`src/rtl/mem_arbiter_pkg.sv`:
```
`default_nettype none
// ============================================================================
// Module   : mem_arbiter_pkg
// Brief    : Access type codes, size decode, FSM states and load extension
//            shared by the byte-wide memory arbiter.
// Revision : 1.0 - initial release
// ============================================================================
package mem_arbiter_pkg;

    // lsb_type: bit3 store, bit2 unsigned, [1:0] size
    localparam logic [3:0] c_LB  = 4'b0000;
    localparam logic [3:0] c_LH  = 4'b0001;
    localparam logic [3:0] c_LW  = 4'b0010;
    localparam logic [3:0] c_LBU = 4'b0100;
    localparam logic [3:0] c_LHU = 4'b0101;
    localparam logic [3:0] c_SB  = 4'b1000;
    localparam logic [3:0] c_SH  = 4'b1001;
    localparam logic [3:0] c_SW  = 4'b1010;

    localparam logic [1:0] c_SIZE_B  = 2'b00;
    localparam logic [1:0] c_SIZE_H  = 2'b01;
    localparam logic [1:0] c_SIZE_W  = 2'b10;

    localparam logic [1:0] c_IO_MASK = 2'b11;

    typedef enum logic [1:0] {
        S_IDLE   = 2'd0,
        S_IFETCH = 2'd1,
        S_LOAD   = 2'd2,
        S_STORE  = 2'd3
    } state_t;

    function automatic logic [2:0] size_len(input logic [1:0] size);
        case (size)
            c_SIZE_B: return 3'd1;
            c_SIZE_H: return 3'd2;
            default:  return 3'd4;
        endcase
    endfunction

    function automatic logic [31:0] extend_load(input logic [31:0] raw,
                                                input logic        is_unsigned,
                                                input logic [1:0]  size);
        case (size)
            c_SIZE_B: return is_unsigned ? {24'b0, raw[7:0]}  : {{24{raw[7]}}, raw[7:0]};
            c_SIZE_H: return is_unsigned ? {16'b0, raw[15:0]} : {{16{raw[15]}}, raw[15:0]};
            default:  return raw;
        endcase
    endfunction

endpackage
`default_nettype wire

```
`src/rtl/mem_arbiter.sv`:
```
`default_nettype none
// ============================================================================
// Module   : mem_arbiter
// Brief    : Shares one byte-wide RAM port between instruction fetch and the
//            load/store buffer; optional IO store stall via MEM_IO_STALL_EN.
// Revision : 1.0 - initial release
// ============================================================================
module mem_arbiter
    import mem_arbiter_pkg::*;
#(
    parameter int         ADDR_W  = 32,
    parameter logic [1:0] IO_MASK = c_IO_MASK
) (
    input  logic              clk_in,
    input  logic              rst_in,
    input  logic              rdy_in,
    input  logic              clear,
    input  logic              if_enable,
    input  logic [ADDR_W-1:0] if_addr,
    output logic              if_finished,
    output logic [31:0]       if_inst,
    input  logic              ls_enable,
    input  logic [ADDR_W-1:0] addr,
    input  logic [31:0]       store_val,
    input  logic [3:0]        lsb_type,
    output logic              ls_finished,
    output logic [31:0]       load_val,
    input  logic [7:0]        mem_din,
    output logic [7:0]        mem_dout,
    output logic [ADDR_W-1:0] mem_a,
    output logic              mem_wr,
    input  logic              io_buffer_full
);

    state_t            r_state;
    logic [2:0]        r_cnt;
    logic [2:0]        r_len;
    logic [ADDR_W-1:0] r_base;
    logic [1:0]        r_size;
    logic              r_uns;
    logic [31:0]       r_store;
    logic [31:0]       r_buf;
    logic [ADDR_W-1:0] r_mem_a;
    logic [7:0]        r_mem_dout;
    logic              r_mem_wr;
    logic              r_ls_fin;
    logic              r_if_fin;
    logic [31:0]       r_load_val;
    logic [31:0]       r_if_inst;
    logic              r_store_clr;

    logic              w_stall;
    logic [1:0]        w_idx;
    logic [2:0]        w_cnt_nx;
    logic [ADDR_W-1:0] w_next_a;
    logic [31:0]       w_asm;

`ifdef MEM_IO_STALL_EN
    assign w_stall = (r_state == S_STORE) && (r_base[17:16] == IO_MASK) && io_buffer_full;
`else
    logic w_unused_io;
    assign w_unused_io = io_buffer_full;
    assign w_stall     = 1'b0;
`endif

    // The byte on mem_din belongs to the address issued one cycle earlier.
    assign w_idx    = r_cnt[1:0] - 2'd1;
    assign w_cnt_nx = r_cnt + 3'd1;
    assign w_next_a = r_base + {{(ADDR_W-3){1'b0}}, w_cnt_nx};

    always_comb begin
        w_asm             = r_buf;
        w_asm[8*w_idx +: 8] = mem_din;
    end

    always_ff @(posedge clk_in) begin
        if (!rst_in) begin
            r_state     <= S_IDLE;
            r_cnt       <= '0;
            r_len       <= '0;
            r_base      <= '0;
            r_size      <= '0;
            r_uns       <= 1'b0;
            r_store     <= '0;
            r_buf       <= '0;
            r_mem_a     <= '0;
            r_mem_dout  <= '0;
            r_mem_wr    <= 1'b0;
            r_ls_fin    <= 1'b0;
            r_if_fin    <= 1'b0;
            r_load_val  <= '0;
            r_if_inst   <= '0;
            r_store_clr <= 1'b0;
        end else if (rdy_in) begin
            r_ls_fin <= 1'b0;
            r_if_fin <= 1'b0;
            case (r_state)
                S_IDLE: begin
                    if (!clear && (ls_enable || if_enable)) begin
                        r_cnt       <= '0;
                        r_buf       <= '0;
                        r_store_clr <= 1'b0;
                        if (ls_enable) begin
                            r_base  <= addr;
                            r_mem_a <= addr;
                            r_size  <= lsb_type[1:0];
                            r_uns   <= lsb_type[2];
                            r_store <= store_val;
                            r_len   <= size_len(lsb_type[1:0]);
                            if (lsb_type[3]) begin
                                r_state    <= S_STORE;
                                r_mem_wr   <= 1'b1;
                                r_mem_dout <= store_val[7:0];
                            end else begin
                                r_state <= S_LOAD;
                            end
                        end else begin
                            r_base  <= if_addr;
                            r_mem_a <= if_addr;
                            r_len   <= 3'd4;
                            r_state <= S_IFETCH;
                        end
                    end
                end
                S_IFETCH, S_LOAD: begin
                    if (clear) begin
                        r_state <= S_IDLE;
                        r_mem_a <= '0;
                    end else begin
                        if (r_cnt != 3'd0)
                            r_buf <= w_asm;
                        if (r_cnt == r_len) begin
                            r_state <= S_IDLE;
                            r_mem_a <= '0;
                            if (r_state == S_LOAD) begin
                                r_load_val <= extend_load(w_asm, r_uns, r_size);
                                r_ls_fin   <= 1'b1;
                            end else begin
                                r_if_inst <= w_asm;
                                r_if_fin  <= 1'b1;
                            end
                        end else begin
                            r_cnt   <= w_cnt_nx;
                            r_mem_a <= (w_cnt_nx < r_len) ? w_next_a : '0;
                        end
                    end
                end
                S_STORE: begin
                    // A flushed store still drains; only its completion pulse is dropped.
                    if (clear)
                        r_store_clr <= 1'b1;
                    if (!w_stall) begin
                        if (w_cnt_nx == r_len) begin
                            r_state    <= S_IDLE;
                            r_mem_a    <= '0;
                            r_mem_wr   <= 1'b0;
                            r_mem_dout <= '0;
                            if (!(r_store_clr || clear)) begin
                                r_ls_fin   <= 1'b1;
                                r_load_val <= '0;
                            end
                        end else begin
                            r_cnt      <= w_cnt_nx;
                            r_mem_a    <= w_next_a;
                            r_mem_dout <= r_store[8*w_cnt_nx[1:0] +: 8];
                        end
                    end
                end
                default: begin
                    r_state <= S_IDLE;
                    r_mem_a <= '0;
                end
            endcase
        end
    end

    assign mem_a       = r_mem_a;
    assign mem_dout    = r_mem_dout;
    assign mem_wr      = r_mem_wr && rdy_in && !w_stall;
    assign ls_finished = r_ls_fin;
    assign if_finished = r_if_fin;
    assign load_val    = r_load_val;
    assign if_inst     = r_if_inst;

endmodule
`default_nettype wire

```
`config.mk`:
```
export PLATFORM = ihp-sg13g2
export DESIGN_NAME = mem_arbiter
export DESIGN_NICKNAME = d
export VERILOG_FILES = /design/src/rtl/mem_arbiter_pkg.sv /design/src/rtl/mem_arbiter.sv
export SDC_FILE = /design/constraint.sdc
export NUM_CORES = 1
export LEC_CHECK = 0
export ABC_AREA = 1
export BUFFER_PORTS_ARGS = -buffer_cell sg13g2_buf_2
export CAP_MARGIN = 15
export CORE_MARGIN = 20
export CORE_UTILIZATION = 51
export CTS_BUF_LIST = sg13g2_buf_16
export DETAILED_ROUTE_END_ITERATION = 6
export PLACE_DENSITY_LB_ADDON = 0.3
export RECOVER_POWER = 100
export REMOVE_ABC_BUFFERS = 1
export SYNTH_ARGS = -nofsm -noshare
export SYNTH_HDL_FRONTEND = slang
export SYNTH_SLANG_ARGS = --single-unit
```
`constraint.sdc`:
```
create_clock -name clk_in -period 2.4 [get_ports clk_in]
set_input_delay 0.24 -clock clk_in [delete_from_list [all_inputs] [get_ports clk_in]]
set_output_delay 0.24 -clock clk_in [all_outputs]
set_load 0.005 [all_outputs]
```
==> results of run 1 <==
==> sequential cells by signal, indices dropped and copies added (netlist names), 3 cells and up <==
name      cells
r_len         3
r_base       32
load_val     32
r_store      32
if_inst      32
mem_dout      8
r_buf        32
r_cnt         3
mem_a        32
==> layout make-up <==
| cell class | count | area share (%) |
|---|---|---|
| flip-flops and latches | 215 | 40.96 |
| tie cells | 215 | 6.066 |
| inverters | 232 | 4.931 |
| clock buffers | 33 | 5.819 |
| repair buffers | 388 | 11.91 |
| clock inverters | 1 | 0.02116 |
| multi-input cells | 887 | 30.29 |
==> Yosys cell counts <==
cell      number
a21o_1        12
a21oi_1      252
a21oi_2        3
a221oi_1       2
a22oi_1       11
and2_1         1
buf_1         99
buf_16         1
buf_4          4
buf_8          1
dfrbpq_1     215
inv_1        230
inv_2          2
nand2_1      157
nand2_2        5
nand2b_1      15
nand3_1       78
nand3b_1       2
nand4_1        4
nor2_1       102
nor3_1        40
nor3_2         5
nor4_1         2
o21ai_1      188
tiehi          1
xnor2_1        5
xor2_1         3
==> worst max path at each step <==
stage | start | slack (ps) | cells past startpoint | end
after CTS | r_cnt[1] | 0.7 | 21 | mem_a[30]
after global placement | r_cnt[0] | -20 | 20 | mem_a[30]
final | r_cnt[1] | 10 | 21 | mem_a[31]
after floorplan | r_state[1] | -670 | 8 | r_buf[0]
after global routing | r_cnt[0] | -210 | 21 | mem_a[28]
after detailed placement | r_cnt[0] | -90 | 20 | mem_a[31]
==> report_power, final <==
group          internal, W  switching, W
Sequential         0.00518     0.0000832
Combinational     0.000340      0.000679
Clock              0.00200       0.00105
==> cells by family after synthesis <==
family | after synthesis | share of synthesized area, %
compound gates | 468 | 21.23
xor+xnor | 8 | 0.5685
buf+inv | 337 | 10.34
flops | 215 | 51.56
other cells | 1 | 0.03553
simple gates | 411 | 16.26
==> per-stage QoR <==
step / hold WS [ps] / cells / instance area, µm² / TNS (ps) / util (%)
after global routing: 157.9 / 1971 / 25720 / -918.0 / 65.54
after CTS: 159.8 / 1960 / 25790 / 0 / 65.72
after floorplan: 264.8 / 1549 / 21130 / -52670 / -
after detailed placement: 278.5 / 1923 / 24270 / -172.0 / 61.83
final: 181.8 / 1971 / 25720 / 0 / 65.54
after global placement: 276.0 / 1923 / 24270 / -30.84 / 61.83
==> layer usage <==
layer | track usage, % | vias up | wire length, µm
Metal1 | - | 5710 | -
Metal2 | 24.99 | 4789 | 23370
Metal3 | 16.39 | 268 | 20020
Metal4 | 0.2934 | 2 | 1917
Metal5 | 0 | - | 32
==> worst register-to-register path: cells and delay by family, from the launching register on <==
family	cells	stage delay, ps
DFF	1	190
xor gates and xnor gates	1	130
buffers and inverters	3	280
and+or+nand+nor	16	1610
AOI/OAI and AO/OA	1	70
==> timing repair <==
action | CTS | global route
resized for setup | 1 | 8
pin swaps | 1 | 4
hold buffers | 0 | 0
gates cloned | 0 | 0
endpoints found under the setup margin | 4 | 6
setup buffers | 3 | 11
==> impl_results.md, run 1 <==
* Slew HR at 84.03%
* Tightest Pin Transition at 400.4 ps
* Vias at 10770
* Die height at 240.1 µm
* Tap Cells at 0
* Register area share after synthesis at 51.56%
* RSZ-0062 raised after global routing: yes
* Die area at 57660 µm²
* R2r endpoint: mem_a[31]
* CP arrival at 2520 ps
* CTS Buffer Depth at 3
* Reg2Reg Depth at 21
* Tightest Hold Check Type: in2reg
* Pin count of the biggest net entering global routing at 9
* IO Count at 222
* Worst setup margin at 11.12 ps
* DR vias/cell at 5.464
* Most frequent cells in the layout: 265 x buf_1, 251 x a21oi_1, 230 x inv_1
* Diodes inserted at 0
* Starting Density at 52.04%
* WL final at 45340 µm
* Routability Congestion at 0.5742
* CP peak stage delay at 190 ps
* DP Worst Slack at -85.62 ps
* Crit path max fanout at 3
* Gate Count Post-Synth at 1440
* CP Cell Sequence: nand2_2 -> xor2_1 -> inv_2 -> nand2_2 -> nand2_2 -> nand4_1 -> nor3_2 -> nand4_1 -> nor3_2 -> nand4_1 -> buf_2 -> nor3_2 -> nand3_1 -> nor3_2 -> nand3_1 -> buf_2 -> nor3_2 -> nand2_2 -> nand2_2 -> nand3_1 -> a21oi_2
* Wire length per cell at 23.01 µm
* Share of layout cells above drive strength 1 at 9.031%
* Detail Route Antenna Nets at 0
* Worst flop-to-flop path startpoint: r_cnt[1]
* Post-DP HPWL at 36480 µm
* Startpoint Class: flop
* Reg2reg setup slack at 10 ps
* Vias in the first global route at 11000
* Worst Path Required at 2530 ps
* Initial antenna violation count at 0
* Fillers at 2080
* Synth top area cells: dfrbpq_1 52%, a21oi_1 11%, o21ai_1 8.3%
* Max-slew violation count at 0
* Share of the synthesized area in the top cell type at 51.56%
* Number of max-cap violations at 0
* Max VDD drop at 0.006003 V
* Yosys warnings at 1
* Fin. Hold Viols at 0
* CTS root buf: buf_16
* Synth Register Bits at 215
* Pleak at 961.7 nW
* Maximum clock frequency at 418.6 MHz
* Syn Area/Cell at 14.19 µm²
* Area growth, synth to finish at 25.93%
* Most common cell after layout, fill and taps aside: buf_1
* DRT Pass-1 Iters at 5
* Crit path time final at 2389 ps
* Max-fanout violation count at 0
* Clock skew at 6.293 ps
* TritonCTS Buffers at 32
* Syn Std Cell Area at 20430 µm²
* Iter 0 DRT Violations at 618
* Hold EP: r_len[1]
* Status: finished clean
* Layout Nets at 2086
* Overall Global Routing Usage at 10.18%
* Power Total at 0.009324 W
* FF/Latch Area at 10540 µm²
* Hold Path Depth at 3
* CP max-delay cell: dfrbpq_2
* Setup-failing EPs final at 0
* H-tree levels at 2
* Critical path class: reg2reg
* Total grt overflow at 0
* Synth area leader: dfrbpq_1
* HP Start: lsb_type[0]
* Worst path buffer plus inverter count at 3
* Multi-input logic area at 7791 µm²
* Fin crit share at 99.54%
* Clock sinks at 215
* Worst-skew pair later-pin latency at 250 ps
* Placeable Area at 39250 µm²
* DRC at 0
* Port bufs at 220
* Cell family with the largest share of critical-path delay: simple AND/OR/NAND/NOR gates
* First-pass GRT wire length at 70830 µm
* Cell Pwr Density at 362.5 nW/µm²
* DIE WIDTH at 240.1 µm
* Cell Rows at 52
* CTS clk-pin slew, worst paths at 30 ps
* Critical Path Sink Type: flop
* Netlist cell types at 27
* CTS tree: done
(Power assumes the default switching activity.)
==> run 2: changes to the inputs <==
--- a/config.mk
+++ b/config.mk
@@ -12,7 +12,7 @@
 export CORE_UTILIZATION = 51
 export CTS_BUF_LIST = sg13g2_buf_16
 export DETAILED_ROUTE_END_ITERATION = 6
-export PLACE_DENSITY_LB_ADDON = 0.3
+export PLACE_DENSITY = 0.78
 export RECOVER_POWER = 100
 export REMOVE_ABC_BUFFERS = 1
 export SYNTH_ARGS = -nofsm -noshare
==> run 2 against run 1 <==
  * The flow now finishes with violations (setup timing)
  * Critical path depth shrank 1
  * Sequential power is essentially flat
  * Utilization grew 0.44 points
  * Global-route usage grew 0.35 points
  * Non-clock buffer count grew 23
  * Cell count grew 1.2%
  * Hold slack lost 9.2 ps
  * Critical path type unchanged
  * Largest power group unchanged
==> impl_results.md, run 2 (synthesized netlist as in run 1, its figures left out) <==
* CP arrival at 2570 ps (+50 ps)
* CTS root buf: buf_16
* Area growth, synth to finish at 26.77%
* RSZ-0062 raised after global routing: yes
* Cell Rows at 52 (unchanged)
* CTS tree: done
* Failing checks: setup timing
* Routability Congestion at 0.5816 (+1.3%)
* Number of max-cap violations at 0 (unchanged)
* DR vias/cell at 5.516 (+0.96%)
* Fin. Hold Viols at 0 (unchanged)
* CTS Buffer Depth at 3 (unchanged)
* CP Cell Sequence: nand2_2 -> xor2_1 -> inv_2 -> nand2_2 -> nand2_2 -> nand4_1 -> nor3_2 -> nand4_1 -> nor3_2 -> nand4_1 -> nor3_2 -> nand3_1 -> nor3_2 -> nand3_1 -> buf_2 -> nor3_2 -> nand2_2 -> nand2_2 -> nand3_1 -> a21oi_2
* IO Count at 222 (unchanged)
* Hold_buf cts at 0 (unchanged)
* Pleak at 962.0 nW (about the same)
* Diodes inserted at 0 (unchanged)
* First-pass GRT wire length at 73090 µm (+3.2%)
* Total grt overflow at 0 (unchanged)
* Most frequent cells in the layout: 294 x buf_1, 251 x a21oi_1, 227 x inv_1
* CP max-delay cell: dfrbpq_2
* Status: finished, violations left
* Wire length per cell at 23.35 µm (+1.5%)
* Worst setup margin at -47.57 ps (-58.69 ps)
* Vias in the first global route at 11280 (+2.5%)
* Overall Global Routing Usage at 10.53% (+0.35 points)
* Worst-skew pair later-pin latency at 250 ps (about the same)
* DRC at 0 (unchanged)
* Fin crit share at 102.0% (+2.4 points)
* Layout Nets at 2109 (+1.1%)
* CP peak stage delay at 200 ps (about the same)
* Critical Path Sink Type: flop
* Tightest Hold Check Type: in2reg
* Cell Pwr Density at 360.3 nW/µm² (-0.61%)
* Max-fanout violation count at 0 (unchanged)
* DRT Pass-1 Iters at 5 (unchanged)
* Clock sinks at 215 (unchanged)
* Startpoint Class: flop
* Initial antenna violation count at 0 (unchanged)
* Cell Count Post-Placement at 1921 (-0.10%)
* Die height at 240.1 µm (unchanged)
* Slew HR at 87.13% (+3.1 points)
* Clock skew at 6.273 ps (-0.01987 ps)
* Starting Density at 52.04% (unchanged)
* Setup-failing EPs final at 3 (+3)
* Crit path time final at 2448 ps (+58.69 ps)
* Worst Path Required at 2530 ps (about the same)
* Critical path class: reg2reg
* Share of layout cells above drive strength 1 at 9.077% (+0.046 points)
* H-tree levels at 2 (unchanged)
* WL final at 46550 µm (+2.7%)
* Port bufs at 220 (unchanged)
* Vias at 11000 (+2.1%)
* Detail Route Antenna Nets at 0 (unchanged)
* Tightest Pin Transition at 322.7 ps (-77.71 ps)
* Max VDD drop at 0.009037 V (+51%)
* TritonCTS Buffers at 32 (unchanged)
* Die area at 57660 µm² (unchanged)
* Crit path max fanout at 4 (+1)
* Maximum clock frequency at 408.6 MHz (-2.4%)
* Post-DP HPWL at 37060 µm (+1.6%)
* Tap Cells at 0 (unchanged)
* Most common cell after layout, fill and taps aside: buf_1
* Placeable Area at 39250 µm² (unchanged)
* Max-slew violation count at 0 (unchanged)
* TNS Setup at -109.6 ps (-109.6 ps)
* Iter 0 DRT Violations at 642 (+3.9%)
* Pin count of the biggest net entering global routing at 9 (unchanged)
* DIE WIDTH at 240.1 µm (unchanged)
* Post-layout instance count excluding filler cells at 1994 (+1.2%)
* CTS clk-pin slew, worst paths at 20 ps (about the same)
run 2: what timing repair did:
action	CTS	global route
setup buffers	44	10
setup endpoints to repair	4	16
pin swaps	1	6
resized for setup	4	15
run 2: area by class of cell:
type | count | area (µm²)
clock inverters | 1 | 5.443
fillers | 2045 | 13350
clock buffers | 33 | 1497
multi-input cells | 887 | 7813
inverters | 232 | 1274
repair buffers | 411 | 3210
tie cells | 215 | 1560
flip-flops and latches | 215 | 10540
run 2: path summary, 6_finish.rpt:
| check | start | end | slack, ps | depth (start not counted) |
|---|---|---|---|---|
| max reg2reg | r_cnt[0] | mem_a[31] | -50 | 20 |
| min reg2reg | if_inst[10] | if_inst[10] | 280 | 2 |
| min | lsb_type[0] | r_len[1] | 170 | 3 |
| max | r_cnt[0] | mem_a[31] | -50 | 20 |
run 2: critical path: cells and delay by family (launching register included):
family / cells / cell delay (ps)
buffers and inverters: 2 / 160
xor gates and xnor gates: 1 / 130
AOI/OAI and AO/OA: 1 / 70
and+or+nand+nor: 16 / 1770
DFF: 1 / 200
run 2: through the flow:
stage	cell area (µm²)	worst slack [ps]	total power (W)	utilization, %	hold WS (ps)
6_report	25900	-47.57	0.009330	65.98	172.6
5_1_grt	25900	-274.7	0.009628	65.98	157.5
4_1_cts	26080	0.3371	0.009349	66.45	155.4
3_5_place_dp	24250	-71.27	0.006321	61.78	279.0
3_3_place_gp	24250	16.50	0.006286	61.78	275.8
2_1_floorplan	21130	-667.4	0.005866	-	264.8
run 2: power breakdown:
group | internal, W | switching, W | total, W
combinational | 0.000345 | 0.000697 | 0.00104
clock | 0.00200 | 0.00103 | 0.00303
sequential | 0.00518 | 0.0000808 | 0.00526
run 2: routing by layer:
layer	part of all wire (%)	GRT usage [%]	routed length (µm)	up-vias
Metal5	0.15	0	69	-
Metal4	4.3	0.2182	2018	6
Metal3	44	16.70	20300	309
Metal2	52	26.25	24160	4925
Metal1	-	-	-	5759
